$ cat config.mk
export PLATFORM = ihp-sg13g2
export DESIGN_NAME = round_robin_weighted_arbiter_flat
export DESIGN_NICKNAME = d
export VERILOG_FILES = /design/src/rtl/round_robin_weighted_arbiter_pkg.sv /design/src/rtl/round_robin_weighted_arbiter_if.sv /design/src/rtl/round_robin_weighted_arbiter_mask_pick.sv /design/src/rtl/round_robin_weighted_arbiter.sv /design/src/flat_wrapper.sv
export SDC_FILE = /design/constraint.sdc
export NUM_CORES = 1
export LEC_CHECK = 0
export BUFFER_PORTS_ARGS = -buffer_cell sg13g2_buf_4
export CORE_AREA = 35 35 99 102
export CTS_CLUSTER_SIZE = 7
export DETAILED_ROUTE_END_ITERATION = 8
export DIE_AREA = 0 0 134 137
export PLACE_DENSITY = 0.87
export SYNTH_ARGS = -nofsm -noshare
export SYNTH_HDL_FRONTEND = slang
export SYNTH_HIERARCHICAL = 1
export SYNTH_SLANG_ARGS = --single-unit
$ cat constraint.sdc
create_clock -name clk -period 2.45 [get_ports clk]
set_input_delay 0.6125 -clock clk [delete_from_list [all_inputs] [get_ports clk]]
set_output_delay 0.6125 -clock clk [all_outputs]
set_load 0.005 [all_outputs]
$ cat src/rtl/round_robin_weighted_arbiter_pkg.sv
// Shared types and constants for the weighted round-robin arbiter.
// Optional macro: ARB_LOCK_EN (adds a burst lock input).
package rr_arb_pkg;

    typedef enum logic {
        ARB_IDLE  = 1'b0,
        ARB_GRANT = 1'b1
    } arb_state_e;

    // A programmed weight of zero still buys one transfer.
    localparam int MIN_CREDIT = 1;

endpackage

$ cat src/rtl/round_robin_weighted_arbiter_if.sv
// Requester/grant bundle between the clients and the arbiter.
// Optional macro: ARB_LOCK_EN (adds the lock signal).
interface round_robin_weighted_arbiter_if #(
    parameter int NUM_REQ  = 4,
    parameter int WEIGHT_W = 4,
    parameter int IDX_W    = $clog2(NUM_REQ)
);
    logic [NUM_REQ-1:0]          req;
    logic [NUM_REQ*WEIGHT_W-1:0] weight;
    logic                        grant_ready;
`ifdef ARB_LOCK_EN
    logic                        lock;
`endif
    logic [NUM_REQ-1:0]          grant;
    logic                        grant_valid;
    logic [IDX_W-1:0]            grant_idx;
    logic                        busy;

`ifdef ARB_LOCK_EN
    modport master (output req, weight, grant_ready, lock,
                    input  grant, grant_valid, grant_idx, busy);
    modport slave  (input  req, weight, grant_ready, lock,
                    output grant, grant_valid, grant_idx, busy);
`else
    modport master (output req, weight, grant_ready,
                    input  grant, grant_valid, grant_idx, busy);
    modport slave  (input  req, weight, grant_ready,
                    output grant, grant_valid, grant_idx, busy);
`endif
endinterface

$ cat src/rtl/round_robin_weighted_arbiter_mask_pick.sv
// Mask/unmask lowest-index picker: prefers requests inside the mask,
// falls back to the full request vector when the masked set is empty.
module rr_mask_pick #(
    parameter int N     = 4,
    parameter int IDX_W = $clog2(N)
) (
    input  logic [N-1:0]     req,
    input  logic [N-1:0]     mask,
    output logic [N-1:0]     onehot,
    output logic [IDX_W-1:0] idx,
    output logic             found
);
    logic [N-1:0] masked;
    logic [N-1:0] pool;

    // Choose the pool, isolate its lowest set bit and encode it.
    always_comb begin
        masked = req & mask;
        pool   = (|masked) ? masked : req;
        onehot = pool & (~pool + N'(1));
        idx    = '0;
        for (int i = 0; i < N; i++) begin
            if (onehot[i]) idx = IDX_W'(i);
        end
        found  = |req;
    end
endmodule

$ cat src/rtl/round_robin_weighted_arbiter.sv
// Weighted round-robin arbiter: registered one-hot grant held under a
// valid/ready handshake for up to weight[i] transfers, then rotated.
// Optional macro: ARB_LOCK_EN (lock holds the burst open across transfers).
module round_robin_weighted_arbiter
    import rr_arb_pkg::*;
#(
    parameter int NUM_REQ  = 4,
    parameter int WEIGHT_W = 4
) (
    input  logic clk,
    input  logic rst,
    round_robin_weighted_arbiter_if.slave bus
);
    localparam int IDX_W = $clog2(NUM_REQ);
    localparam logic [WEIGHT_W-1:0] CREDIT_ONE = WEIGHT_W'(MIN_CREDIT);

    arb_state_e           state;
    logic [NUM_REQ-1:0]   mask;
    logic [NUM_REQ-1:0]   grant_q;
    logic [IDX_W-1:0]     idx_q;
    logic [WEIGHT_W-1:0]  credit;

    logic [NUM_REQ-1:0]   rot_mask;
    logic [NUM_REQ-1:0]   pick_mask;
    logic [NUM_REQ-1:0]   pick_oh;
    logic [IDX_W-1:0]     pick_idx;
    logic                 pick_found;
    logic [WEIGHT_W-1:0]  pick_w;
    logic [WEIGHT_W-1:0]  load_credit;
    logic                 xfer;
    logic                 cur_req;
    logic                 lock_hold;

`ifdef ARB_LOCK_EN
    assign lock_hold = bus.lock;
`else
    assign lock_hold = 1'b0;
`endif

    assign xfer    = (|grant_q) & bus.grant_ready;
    assign cur_req = bus.req[idx_q];

    // Bits strictly above the current grant; the top requester shifts out
    // to an all-zero mask, which forces an unmasked (wrapped) pick.
    assign rot_mask  = ~({grant_q[NUM_REQ-2:0], 1'b0} - NUM_REQ'(1));
    // IDLE picks against the stored pointer, GRANT re-arbitrates as if
    // the current burst had already ended.
    assign pick_mask = (state == ARB_IDLE) ? mask : rot_mask;

    rr_mask_pick #(.N(NUM_REQ), .IDX_W(IDX_W)) u_pick (
        .req    (bus.req),
        .mask   (pick_mask),
        .onehot (pick_oh),
        .idx    (pick_idx),
        .found  (pick_found)
    );

    assign pick_w      = bus.weight[pick_idx*WEIGHT_W +: WEIGHT_W];
    assign load_credit = (pick_w == '0) ? CREDIT_ONE : pick_w;

    // Arbitration FSM: grant, credit countdown, pointer rotation.
    always_ff @(posedge clk) begin
        if (!rst) begin
            state   <= ARB_IDLE;
            mask    <= '1;
            grant_q <= '0;
            idx_q   <= '0;
            credit  <= '0;
        end else begin
            case (state)
                ARB_IDLE: begin
                    if (pick_found) begin
                        grant_q <= pick_oh;
                        idx_q   <= pick_idx;
                        credit  <= load_credit;
                        state   <= ARB_GRANT;
                    end
                end
                ARB_GRANT: begin
                    if (xfer && cur_req && (lock_hold || credit > CREDIT_ONE)) begin
                        if (!lock_hold) credit <= credit - CREDIT_ONE;
                    end else if (xfer) begin
                        // Burst over: the picker prefers others and only
                        // falls back to the same requester when it is alone.
                        mask <= rot_mask;
                        if (pick_found) begin
                            grant_q <= pick_oh;
                            idx_q   <= pick_idx;
                            credit  <= load_credit;
                        end else begin
                            grant_q <= '0;
                            idx_q   <= '0;
                            credit  <= '0;
                            state   <= ARB_IDLE;
                        end
                    end else if (!cur_req) begin
                        mask    <= rot_mask;
                        grant_q <= '0;
                        idx_q   <= '0;
                        credit  <= '0;
                        state   <= ARB_IDLE;
                    end
                end
            endcase
        end
    end

    assign bus.grant       = grant_q;
    assign bus.grant_valid = |grant_q;
    assign bus.grant_idx   = idx_q;
    assign bus.busy        = (state == ARB_GRANT);
endmodule
$ cat src/flat_wrapper.sv
// flat-port wrapper written by rule: the top's interface ports become plain ports
module round_robin_weighted_arbiter_flat import rr_arb_pkg::*;
#(
    parameter int NUM_REQ  = 4,
    parameter int WEIGHT_W = 4
)
  (clk, rst, bus_req, bus_weight, bus_grant_ready, bus_grant, bus_grant_valid, bus_grant_idx, bus_busy);
  round_robin_weighted_arbiter_if #(.NUM_REQ(NUM_REQ), .WEIGHT_W(WEIGHT_W)) bus_i ();
  input  logic clk;
  input  logic rst;
  input wire logic [$bits(bus_i.req)-1:0] bus_req;
  input wire logic [$bits(bus_i.weight)-1:0] bus_weight;
  input wire logic [$bits(bus_i.grant_ready)-1:0] bus_grant_ready;
  output wire logic [$bits(bus_i.grant)-1:0] bus_grant;
  output wire logic [$bits(bus_i.grant_valid)-1:0] bus_grant_valid;
  output wire logic [$bits(bus_i.grant_idx)-1:0] bus_grant_idx;
  output wire logic [$bits(bus_i.busy)-1:0] bus_busy;
  assign bus_i.req = bus_req;
  assign bus_i.weight = bus_weight;
  assign bus_i.grant_ready = bus_grant_ready;
  assign bus_grant = bus_i.grant;
  assign bus_grant_valid = bus_i.grant_valid;
  assign bus_grant_idx = bus_i.grant_idx;
  assign bus_busy = bus_i.busy;
  round_robin_weighted_arbiter #(.NUM_REQ(NUM_REQ), .WEIGHT_W(WEIGHT_W)) u_core (.clk(clk), .rst(rst), .bus(bus_i));
endmodule
=== Yosys cells after proc, flatten, opt, wreduce, memory -nomap -nowiden ===
Index checks and enable logic that the tools add are counted.

* Register bits after elaboration: 15
* Bits of input ports: 23
* Output and inout bits: 8
* Logic and storage cells: 64

* $add $sub $neg: 3
* $lt $le $gt $ge: 2
* Equal/unequal tests: 5
* Shift operators: 1
* Muxes and demuxes: 32
* Bitwise gates (word level): 7
* Reductions and logical operators: 9

{| class="wikitable"
|+ Operators with widths
! kind !! number
|-
| 4-bit 2-to-1 mux || 14
|-
| 4-bit case mux with 2 select lines || 2
|-
| 16-bit by 5-bit indexed part select with 4-bit output || 1
|-
| 2-bit 2-to-1 mux || 7
|-
| 4-bit OR reduction || 3
|-
| 4-bit AND || 2
|-
| 4-bit inverter || 2
|-
| 4-bit by 1-bit subtractor with 4-bit output, second input constant || 2
|-
| 1-bit 2-to-1 mux || 6
|-
| 3-bit AND reduction || 2
|-
| 4-bit by 1-bit adder with 4-bit output, second input constant || 1
|-
| 4-bit by 1-bit greater-than comparator with 1-bit output, second input constant || 1
|-
| 4-bit logical NOT || 1
|-
| 2-bit by 1-bit != test with 1-bit output, second input constant || 2
|-
| 4-bit != test, second input constant || 1
|-
| 2-bit case mux with 2 select lines || 1
|-
| 2-bit by 3-bit < comparator with 1-bit output, second input constant || 1
|-
| 3-bit != test, second input constant || 1
|-
| 1-bit binary-select mux with 2-bit select || 1
|-
| 1-bit logical AND || 2
|-
| 2-bit != test, second input constant || 1
|-
| 1-bit inverter || 2
|-
| 1-bit case mux with 2 select lines || 1
|-
| 2-bit AND reduction || 1
|-
| 1-bit AND || 1
|}

=== Longest topological paths before layout ===
Gate-level depths: netlist of run 1.

* Word-level depth: 19
* Mapped depth: 12
* Depth with buffers taken out: 11

=== By module ===
Netlist of run 1, hierarchy kept.

{| class="wikitable"
|+ Modules (own cells, without submodules)
! module !! instances !! cells an instance !! area an instance (µm²) !! seq. area each (µm²)
|-
| round_robin_weighted_arbiter || 1 || 111 || 1828.9 || 734.8
|-
| rr_mask_pick || 1 || 27 || 235.8 || 0.0
|}

=== Least setup slack after synthesis of run 1 ===
OpenSTA, ideal clock, no wires.

* Path kind: input -> register
* Start: in bus_req[2]
* End: reg u_core.credit[0]
* Library setup time: 0.124 ns
* Arrival time: 1.641 ns
* Required time: 2.326 ns
* Path slack: 0.685 ns
* Stages: 9
* Path buffers: 1
* Cells stage by stage: a22oi_1 -> o21ai_1 -> and2_1 -> a21o_1 -> buf_4 -> mux4_1 -> nor3_1 -> o21ai_1 -> a21oi_1

* Longest elaborated chain between the ends: 16
* Elaborated cells on any way between the ends: 25
* Those cells by class: 1 x add/sub; 2 x eq/ne; 1 x shift; 12 x mux; 3 x bitwise; 6 x reduce/logical

{| class="wikitable"
|+ Ends and longest elaborated chain
! item !! line !! RTL
|-
| from (decl) || flat_wrapper.sv:11 || <nowiki>input wire logic [$bits(bus_i.req)-1:0] bus_req;</nowiki>
|-
| 4-bit AND || round_robin_weighted_arbiter_mask_pick.sv:18 || <nowiki>masked = req & mask;</nowiki>
|-
| 4-bit OR reduction || round_robin_weighted_arbiter_mask_pick.sv:19 || <nowiki>pool = (|masked) ? masked : req;</nowiki>
|-
| 4-bit 2-to-1 mux (*) || round_robin_weighted_arbiter_mask_pick.sv:19 ||
|-
| 4-bit inverter || round_robin_weighted_arbiter_mask_pick.sv:20 || <nowiki>onehot = pool & (~pool + N'(1));</nowiki>
|-
| 4-bit by 1-bit adder with 4-bit output || round_robin_weighted_arbiter_mask_pick.sv:20 ||
|-
| 4-bit AND (*) || round_robin_weighted_arbiter_mask_pick.sv:20 ||
|-
| 1-bit 2-to-1 mux || round_robin_weighted_arbiter_mask_pick.sv:23 || <nowiki>if (onehot[i]) idx = IDX_W'(i);</nowiki>
|-
| 2-bit 2-to-1 mux || round_robin_weighted_arbiter_mask_pick.sv:23 ||
|-
| 2-bit 2-to-1 mux (*) || round_robin_weighted_arbiter_mask_pick.sv:23 ||
|-
| net u_core.pick_idx[0] || round_robin_weighted_arbiter.sv:26 || <nowiki>logic [IDX_W-1:0] pick_idx;</nowiki>
|-
| 16-bit by 5-bit indexed part select with 4-bit output (*) || round_robin_weighted_arbiter.sv:58 || <nowiki>assign pick_w = bus.weight[pick_idx*WEIGHT_W +: WEIGHT_W];</nowiki>
|-
| 4-bit logical NOT || round_robin_weighted_arbiter.sv:59 || <nowiki>assign load_credit = (pick_w == '0) ? CREDIT_ONE : pick_w;</nowiki>
|-
| 4-bit 2-to-1 mux (*) || round_robin_weighted_arbiter.sv:59 ||
|-
| 4-bit 2-to-1 mux || round_robin_weighted_arbiter.sv:86 || <nowiki>if (pick_found) begin</nowiki>
|-
| 4-bit 2-to-1 mux || round_robin_weighted_arbiter.sv:82 || <nowiki>end else if (xfer) begin</nowiki>
|-
| 4-bit 2-to-1 mux || round_robin_weighted_arbiter.sv:80 || <nowiki>if (xfer && cur_req && (lock_hold || credit > CREDIT_ONE)) begin</nowiki>
|-
| 4-bit case mux with 2 select lines (*) || round_robin_weighted_arbiter.sv:70 || <nowiki>case (state)</nowiki>
|-
| to (signal assigned) || round_robin_weighted_arbiter.sv:75 || <nowiki>credit <= load_credit;</nowiki>
|-
| to (signal assigned) || round_robin_weighted_arbiter.sv:81 || <nowiki>if (!lock_hold) credit <= credit - CREDIT_ONE;</nowiki>
|-
| to (signal assigned) || round_robin_weighted_arbiter.sv:89 || <nowiki>credit <= load_credit;</nowiki>
|-
| to (decl) || round_robin_weighted_arbiter.sv:21 || <nowiki>logic [WEIGHT_W-1:0] credit;</nowiki>
|}

The timed path passes the listed nets; every way through them passes the cells marked *. The select of a mux whose other input is x is not followed.
A chain may end at the register's enable or synchronous reset.

=== Worst setup path in the final report of run 1 ===
* Start: reg u_core.grant_q[0], in the netlist u_core/bus.grant[0]
* End: reg u_core.credit[0]

* Longest elaborated chain between the ends: 19
* Elaborated cells on any way between the ends: 26
* Those cells by class: 2 x add/sub; 1 x eq/ne; 1 x shift; 11 x mux; 5 x bitwise; 6 x reduce/logical

{| class="wikitable"
|+ Ends and longest elaborated chain
! item !! line !! RTL
|-
| from (decl) || round_robin_weighted_arbiter.sv:19 || <nowiki>logic [NUM_REQ-1:0] grant_q;</nowiki>
|-
| from (signal assigned) || round_robin_weighted_arbiter.sv:73 || <nowiki>grant_q <= pick_oh;</nowiki>
|-
| from (signal assigned) || round_robin_weighted_arbiter.sv:87 || <nowiki>grant_q <= pick_oh;</nowiki>
|-
| 4-bit by 1-bit subtractor with 4-bit output (*) || round_robin_weighted_arbiter.sv:45 || <nowiki>assign rot_mask = ~({grant_q[NUM_REQ-2:0], 1'b0} - NUM_REQ'(1));</nowiki>
|-
| 4-bit inverter (*) || round_robin_weighted_arbiter.sv:45 ||
|-
| 4-bit 2-to-1 mux (*) || round_robin_weighted_arbiter.sv:48 || <nowiki>assign pick_mask = (state == ARB_IDLE) ? mask : rot_mask;</nowiki>
|-
| net u_core.pick_mask[3] || round_robin_weighted_arbiter.sv:24 || <nowiki>logic [NUM_REQ-1:0] pick_mask;</nowiki>
|-
| 4-bit AND (*) || round_robin_weighted_arbiter_mask_pick.sv:18 ||
|-
| 4-bit OR reduction || round_robin_weighted_arbiter_mask_pick.sv:19 ||
|-
| 4-bit 2-to-1 mux (*) || round_robin_weighted_arbiter_mask_pick.sv:19 ||
|-
| 4-bit inverter || round_robin_weighted_arbiter_mask_pick.sv:20 ||
|-
| [... 5 more ...] || n/a ||
|-
| net u_core.pick_idx[0] || round_robin_weighted_arbiter.sv:26 ||
|-
| 16-bit by 5-bit indexed part select with 4-bit output (*) || round_robin_weighted_arbiter.sv:58 ||
|-
| 4-bit logical NOT || round_robin_weighted_arbiter.sv:59 ||
|-
| 4-bit 2-to-1 mux (*) || round_robin_weighted_arbiter.sv:59 ||
|-
| 4-bit 2-to-1 mux || round_robin_weighted_arbiter.sv:86 ||
|-
| 4-bit 2-to-1 mux || round_robin_weighted_arbiter.sv:82 ||
|-
| 4-bit 2-to-1 mux || round_robin_weighted_arbiter.sv:80 ||
|-
| 4-bit case mux with 2 select lines (*) || round_robin_weighted_arbiter.sv:70 ||
|}

Marks and branches as above.

==> key figures, run 1 <==
Routing
  – Vias: 1142
  – DRT iter0 DRCs: 104
  – WL/cell: 26.99 um
  – Antenna viol nets, final: 0
  – Drt first pass iters: 4
  – DRT Wirelength: 5.020 mm
  – DRC viols: 0
  – Vias per inst: 6.140

Power
  – P_leak: 0.09349 uW
  – Power density cells: 281.4 mW/mm2
  – Worst IR Drop VDD: 2059 uV

Worst setup path
  – Reg2Reg Setup Slack: 0.43 ns
  – Critical path's slowest cell: mux4_1
  – Max FO, Critical Path: 7
  – Crit-path most repeated cell: o21ai_1
  – Critical path type: flip-flop to flip-flop
  – Reg-to-reg endpoint: u_core/credit[0]$_SDFFE_PN0P_
  – Type of origin of the critical path: flip-flop
  – R2R Path Start: u_core/bus.grant[0]$_SDFFE_PN0P_
  – Max incr delay on CP: 0.31 ns
  – Crit path depth: 11
  – Crit-path cells: nor2_1, xnor2_1, mux2_1, a22oi_1, o21ai_1, and2_1, a21o_1, mux4_1, nor3_1, o21ai_1, a21oi_1
  – CP required: 2.51 ns
  – Critical path buffers and inverters: 0
  – Reg2Reg Depth: 11
  – Top Family by Delay on Critical Path: compound AO/OA/AOI/OAI gates
  – Nature of the critical path endpoint: flip-flop
  – Arrival @ worst endpoint: 2.08 ns

Placement
  – Post-DP HPWL: 4.208 mm
  – Gpl congestion: 0.5376
  – Area after DPL: 0.002564 mm2
  – Port-buffer cells: 30
  – Inst Count DP: 180

Clock network
  – Root buf cell: buf_2
  – H-tree depth: 2
  – CTS tree: done
  – Clk slew on worst S/H paths: 0.05 ns
  – Hold buffer count at cts: 0
  – Cts bufs inserted: 5
  – Clk sink count: 15
  – Clock tree buffer depth: 2
  – CTS-repair resized insts: 0
  – Worst-Skew Late Latency: 0.19 ns
  – Postcts setup bufs: 0

Status
  – Run status: complete, no violations

Final layout
  – # diodes: 0
  – Nets: 210
  – Share of layout cells above drive strength 1: 19.35%
  – Register area: 734.8 um2
  – Design Area, Final: 0.002615 mm2
  – Area of the multi-input gates: 0.001208 mm2
  – Area growth syn-to-layout: 26.63%
  – Non-filler cells, final: 186
  – FILL cells: 192

Min path
  – Min-delay worst type: flip-flop to flip-flop
  – Hold Path End: u_core/mask[3]$_SDFFE_PN1P_
  – Hold Path Origin: u_core/mask[3]$_SDFFE_PN1P_
  – Hold path cells: 2

Global route
  – Global-route wire length before repair: 7.545 mm
  – GRT Max-Usage Layer: Metal2
  – Metal3 Use GR: 6.329%
  – Routing usage on Metal4: 0%
  – Grt total ovfl: 0
  – Initial antenna violation count: 0
  – Vias in the first global route: 1112
  – Metal2 GRT Util: 8.934%
  – GRT Total Usage: 3.762%
  – Largest net degree at the start of global routing: 9

Die
  – FP Rows: 16
  – Die height: 137 um
  – Die area: 0.01836 mm2
  – I/O pins: 31
  – Core Footprint: 0.003861 mm2
  – # Taps: 0
  – Die X: 134 um
  – Starting density of the core: 53.48%

Yosys
  – Cell taking the most area after synthesis: dfrbpq_1
  – Synth unique cells: 25
  – Commonest cells post-synth: o21ai_1 (19), and2_1 (18), dfrbpq_1 (15)
  – YS warnings: 5
  – Post-synth top area share: 35.59%
  – Most used flip-flop cell after synthesis: dfrbpq_1
  – Mapped Cells: 138
  – Avg Inst Size Synth: 14.96 um2
  – Sequential area share after synthesis: 35.59%
  – Flops & latches, synth: 15
  – Top cells by area, synth: dfrbpq_1 (36%), mux4_1 (9.2%), o21ai_1 (8.3%)
  – Most common cell in the netlist: o21ai_1
  – Cell Area, Synth: 0.002065 mm2

Timing
  – Unrepaired setup endpoints after global routing: no
  – Worst-Margin Slew: 0.2741 ns
  – Max-fanout violation count: 0
  – Hold slack: 0.3296 ns
  – Count of final hold-check violations: 0
  – Min Clock Period, post-route: 2.019 ns
  – Slew Viols, Final: 0
  – Period utilisation layout: 82.39%
  – Max Clock Freq: 495.4 MHz
  – Setup Skew: 0.01154 ns
  – Setup violations, final: 0
  – Slew HR: 89.07%
  – Setup TNS: 0 ns

Flow run
  – Max Cap Viol: 0
[cells by family (layout without fill, tap and decap cells)]
logic type,Yosys count,count (layout),synth area share (%)
flops,15,15,35.59
other cells,1,15,0.3515
compound gates,38,38,17.92
xor+xnor,2,2,1.406
mux,13,13,16.26
simple gates,54,54,22.94
buf+inv,15,49,5.536
[registers in the layout, indices dropped and copies added (netlist names)]
register	flops
u_core/mask	4
u_core/bus.grant_idx	2
u_core/bus.busy	1
u_core/bus.grant	4
u_core/credit	4
[how the worst max path moves through the flow]
stage                                                 from                            end
after detailed placement                        bus_req[2]  u_core/credit[0]$_SDFFE_PN0P_
after floorplan                                 bus_req[2]  u_core/credit[0]$_SDFFE_PN0P_
after global routing      u_core/bus.grant[0]$_SDFFE_PN0P_  u_core/credit[0]$_SDFFE_PN0P_
after global placement                          bus_req[2]  u_core/credit[0]$_SDFFE_PN0P_
final                     u_core/bus.grant[0]$_SDFFE_PN0P_  u_core/credit[0]$_SDFFE_PN0P_
after CTS                 u_core/bus.grant[0]$_SDFFE_PN0P_  u_core/credit[0]$_SDFFE_PN0P_
[area by class of cell]
cell class / count / share of cell area [%]
repair buffers: 33 / 17.49
flip-flops and latches: 15 / 28.11
clock inverters: 1 / 0.2082
clock buffers: 5 / 1.735
tie cells: 15 / 4.164
inverters: 10 / 2.082
multi-input cells: 107 / 46.22
[per-stage QoR]
step                utilization, %  power, uW  setup slack [ns]
floorplan                        -      563.6            0.6852
global placement             66.40      627.1            0.4782
detailed placement           66.40      637.2            0.4166
CTS                          67.72      738.5            0.4381
global route                 67.72      772.6            0.3034
finish                       67.72      735.7            0.4314
[placed cells by master (no fill, tap or decap), drive strengths merged]
cell | synthesis | layout
buf | 4 | 38
o21ai | 19 | 19
and2 | 18 | 18
dfrbpq | 15 | 15
tiehi | 1 | 15
a21oi | 12 | 12
inv | 10 | 11
nor2 | 9 | 9
mux2 | 8 | 8
nand2 | 8 | 8
nand3 | 7 | 7
mux4 | 5 | 5
nor3 | 5 | 5
nand2b | 4 | 4
a221oi | 3 | 3
a22oi | 3 | 3
xnor2 | 2 | 2
or4 | 1 | 1
or3 | 1 | 1
a21o | 1 | 1
nand4 | 1 | 1
[routing by layer]
metal | share of wire, % | wire length [um]
Metal3 | 46 | 2328
Metal2 | 48 | 2389
Metal4 | 6.0 | 302
Metal5 | 0 | 0
[tightest hold or removal path, stage by stage (launching register included)]
cell      delay (ns)
dfrbpq_1        0.18
nand2b_1        0.04
nand3_1         0.07
[power by group]
part / switching, uW / internal (uW)
registers: 24.0 / 367
clock network: 58.3 / 41.6
logic: 118 / 126
No activity file was read; power rests on OpenSTA's default activity.
==> run 2: changes to the inputs <==
==> constraint.sdc (replaced) <==
create_clock -name clk -period 1.9 [get_ports clk]
set_input_delay 0.475 -clock clk [delete_from_list [all_inputs] [get_ports clk]]
set_output_delay 0.475 -clock clk [all_outputs]
set_load 0.005 [all_outputs]
==> run 2 against run 1 <==
Fmax increased by 11%. Combinational power increased by 37%. Hold slack got worse by 0.014 ns. Clock skew increased by 0.0038 ns. Wire length increased by 3.8%. Utilization increased by 2.1 points. Design area increased by 3.1%. Critical endpoint unchanged.
==> key figures, run 2 (synthesis gave the netlist of run 1 again) <==
Status
  – Run status: complete, no violations

Routing
  – Antenna viol nets, final: 0 (unchanged)
  – DRT Wirelength: 5.213 mm (+3.8%)
  – DRT iter0 DRCs: 90 (-13%)
  – Vias per inst: 6.297 (+2.6%)
  – WL/cell: 26.73 um (-0.95%)
  – Vias: 1228 (+7.5%)
  – Drt first pass iters: 4 (unchanged)
  – DRC viols: 0 (unchanged)

Worst setup path
  – Crit-path cells: nor2_2, xnor2_1, mux2_1, a22oi_1, o21ai_1, and2_1, a21o_2, mux4_1, nor3_1, o21ai_1, a21oi_1
  – Max FO, Critical Path: 5 (-2)
  – Critical path buffers and inverters: 0 (unchanged)
  – Crit-path most repeated cell: o21ai_1
  – Worst setup path start: u_core/bus.grant[1]$_SDFFE_PN0P_
  – Critical Path End: u_core/credit[0]$_SDFFE_PN0P_
  – CP required: 1.96 ns (-0.55 ns)
  – Type of origin of the critical path: flip-flop
  – Nature of the critical path endpoint: flip-flop
  – Reg2Reg Setup Slack: 0.08 ns (-0.35 ns)
  – Reg-to-reg endpoint: u_core/credit[0]$_SDFFE_PN0P_
  – Max incr delay on CP: 0.27 ns (-0.04 ns)
  – Crit path depth: 11 (unchanged)
  – Critical path's slowest cell: mux4_1
  – Top Family by Delay on Critical Path: compound AO/OA/AOI/OAI gates
  – Critical path type: flip-flop to flip-flop
  – R2R Path Start: u_core/bus.grant[1]$_SDFFE_PN0P_
  – Reg2Reg Depth: 11 (unchanged)
  – Arrival @ worst endpoint: 1.88 ns (-0.20 ns)

Power
  – Clk pwr share: 13.5% (about the same)
  – Reg power frac: 51.9% (-1.3 points)
  – Combinational group share of total power: 34.6% (+1.3 points)
  – Power density cells: 360.6 mW/mm2 (+28%)
  – Switch share: 27.76% (+0.49 points)
  – P_leak: 0.08820 uW (-5.7%)
  – Cell Int Power: 701.8 uW (+31%)
  – Total power: 971.6 uW (+32%)
  – P_sw: 269.7 uW (+34%)
  – Worst IR Drop VDD: 2313 uV (+12%)

Global route
  – Grt total ovfl: 0 (unchanged)
  – Vias in the first global route: 1213 (+9.1%)
  – Global-route wire length before repair: 7.819 mm (+3.6%)
  – GRT Total Usage: 3.831% (+0.070 points)
  – Initial antenna violation count: 0 (unchanged)
  – Largest net degree at the start of global routing: 9 (unchanged)

Clock network
  – Clock tree buffer depth: 2 (unchanged)
  – CTS tree: done
  – Root buf cell: buf_2
  – Cts bufs inserted: 5 (unchanged)
  – Clk slew on worst S/H paths: 0.06 ns (about the same)
  – H-tree depth: 2 (unchanged)
  – Clk sink count: 15 (unchanged)
  – Worst-Skew Late Latency: 0.19 ns (about the same)
  – Hold buffer count at cts: 0 (unchanged)

Die
  – I/O pins: 31 (unchanged)
  – Die area: 0.01836 mm2 (unchanged)
  – FP Rows: 16 (unchanged)
  – Starting density of the core: 53.48% (unchanged)
  – Core Footprint: 0.003861 mm2 (unchanged)
  – Die height: 137 um (unchanged)
  – Die X: 134 um (unchanged)
  – # Taps: 0 (unchanged)

Timing
  – Max-fanout violation count: 0 (unchanged)
  – Max Clock Freq: 548.9 MHz (+11%)
  – Setup TNS: 0 ns (unchanged)
  – Setup Skew: 0.01534 ns (+0.003804 ns)
  – Count of final hold-check violations: 0 (unchanged)
  – Min Clock Period, post-route: 1.822 ns (-0.1968 ns)
  – Worst-Margin Slew: 0.2741 ns (+0.00004673 ns)
  – Setup WS post-layout: 0.07815 ns (-0.3532 ns)
  – Slew HR: 89.07% (about the same)
  – Slew Viols, Final: 0 (unchanged)
  – Period utilisation layout: 95.89% (+13 points)
  – Setup violations, final: 0 (unchanged)

Final layout
  – Non-filler cells, final: 195 (+4.8%)
  – Share of layout cells above drive strength 1: 21.03% (+1.7 points)
  – Final core occ: 69.78% (+2.1 points)
  – Commonest non-fill, non-tap cell in the layout: buf_4
  – Most frequent cells in the layout: buf_4 (30), o21ai_1 (19), and2_1 (18), tiehi (15), dfrbpq_1 (13)
  – Nets: 219 (+4.3%)
  – # diodes: 0 (unchanged)
  – Area growth syn-to-layout: 30.49%

Placement
  – Gpl congestion: 0.5393 (+0.32%)
  – Post-DP HPWL: 4.246 mm (+0.90%)
  – Dpl ws: 0.01363 ns (-0.4030 ns)
  – Port-buffer cells: 30 (unchanged)
  – Inst Count DP: 185 (+2.8%)

Min path
  – Min-delay worst type: flip-flop to flip-flop

Flow run
  – Max Cap Viol: 0 (unchanged)
[run 2: cell types whose count changed in the layout (fill, tap and decap cells not counted)]
cell	before	now
a21o_2	0	1
nor2_1	8	7
a21o_1	1	0
dfrbpq_2	0	2
buf_1	3	12
a21oi_1	12	11
a21oi_2	0	1
dfrbpq_1	15	13
nor2_2	1	2
[run 2: area by class of cell]
type | instances | area, um2
Inverter | 10 | 54.43
Multi-Input combinational cell | 107 | 1219
Sequential cell | 15 | 738.5
Tie cell | 15 | 108.9
Clock inverter | 1 | 5.443
Timing Repair Buffer | 42 | 522.5
Fill cell | 199 | 1167
Clock buffer | 5 | 45.36
[run 2: worst min-delay path: stages, from the launching register on]
cell      delay [ns]
dfrbpq_1        0.18
inv_1           0.05
o21ai_1         0.06
[run 2: worst min-delay path by stage]
stage | from | endpoint | slack, ns | cells after the start
after floorplan | u_core/mask[0]$_SDFFE_PN1P_ | u_core/mask[0]$_SDFFE_PN1P_ | 0.28 | 2
after global placement | u_core/mask[0]$_SDFFE_PN1P_ | u_core/mask[0]$_SDFFE_PN1P_ | 0.30 | 2
after detailed placement | u_core/mask[0]$_SDFFE_PN1P_ | u_core/mask[0]$_SDFFE_PN1P_ | 0.30 | 2
after CTS | u_core/mask[0]$_SDFFE_PN1P_ | u_core/mask[0]$_SDFFE_PN1P_ | 0.32 | 2
after global routing | u_core/mask[0]$_SDFFE_PN1P_ | u_core/mask[0]$_SDFFE_PN1P_ | 0.34 | 2
final | u_core/mask[0]$_SDFFE_PN1P_ | u_core/mask[0]$_SDFFE_PN1P_ | 0.32 | 2
[run 2: layer usage]
layer	up-vias	global-route usage [%]	routed length, um
Metal5	-	0	0
Metal4	0	0.07109	265
Metal3	58	6.717	2419
Metal2	564	8.697	2528
Metal1	606	-	-
[run 2: what timing repair did]
action                     in CTS  in global routing
setup endpoints to repair       1                  4
pin swaps                       0                  6
setup buffers                   0                  4
resized for setup               1                  4
[run 2: metrics by stage]
stage	area [um2]	hold slack, ns
2_1_floorplan	2166	0.2821
3_3_place_gp	2600	0.2965
3_5_place_dp	2600	0.3001
4_1_cts	2653	0.3169
5_1_grt	2694	0.3393
6_report	2694	0.3153
[run 2: power groups by stage]
stage	Sequential [uW]	Combinational [uW]	Clock (uW)
after floorplan	500	227	0
after global placement	507	310	0
after detailed placement	509	320	0
after CTS	503	322	136
after global routing	507	363	150
final	504	336	131
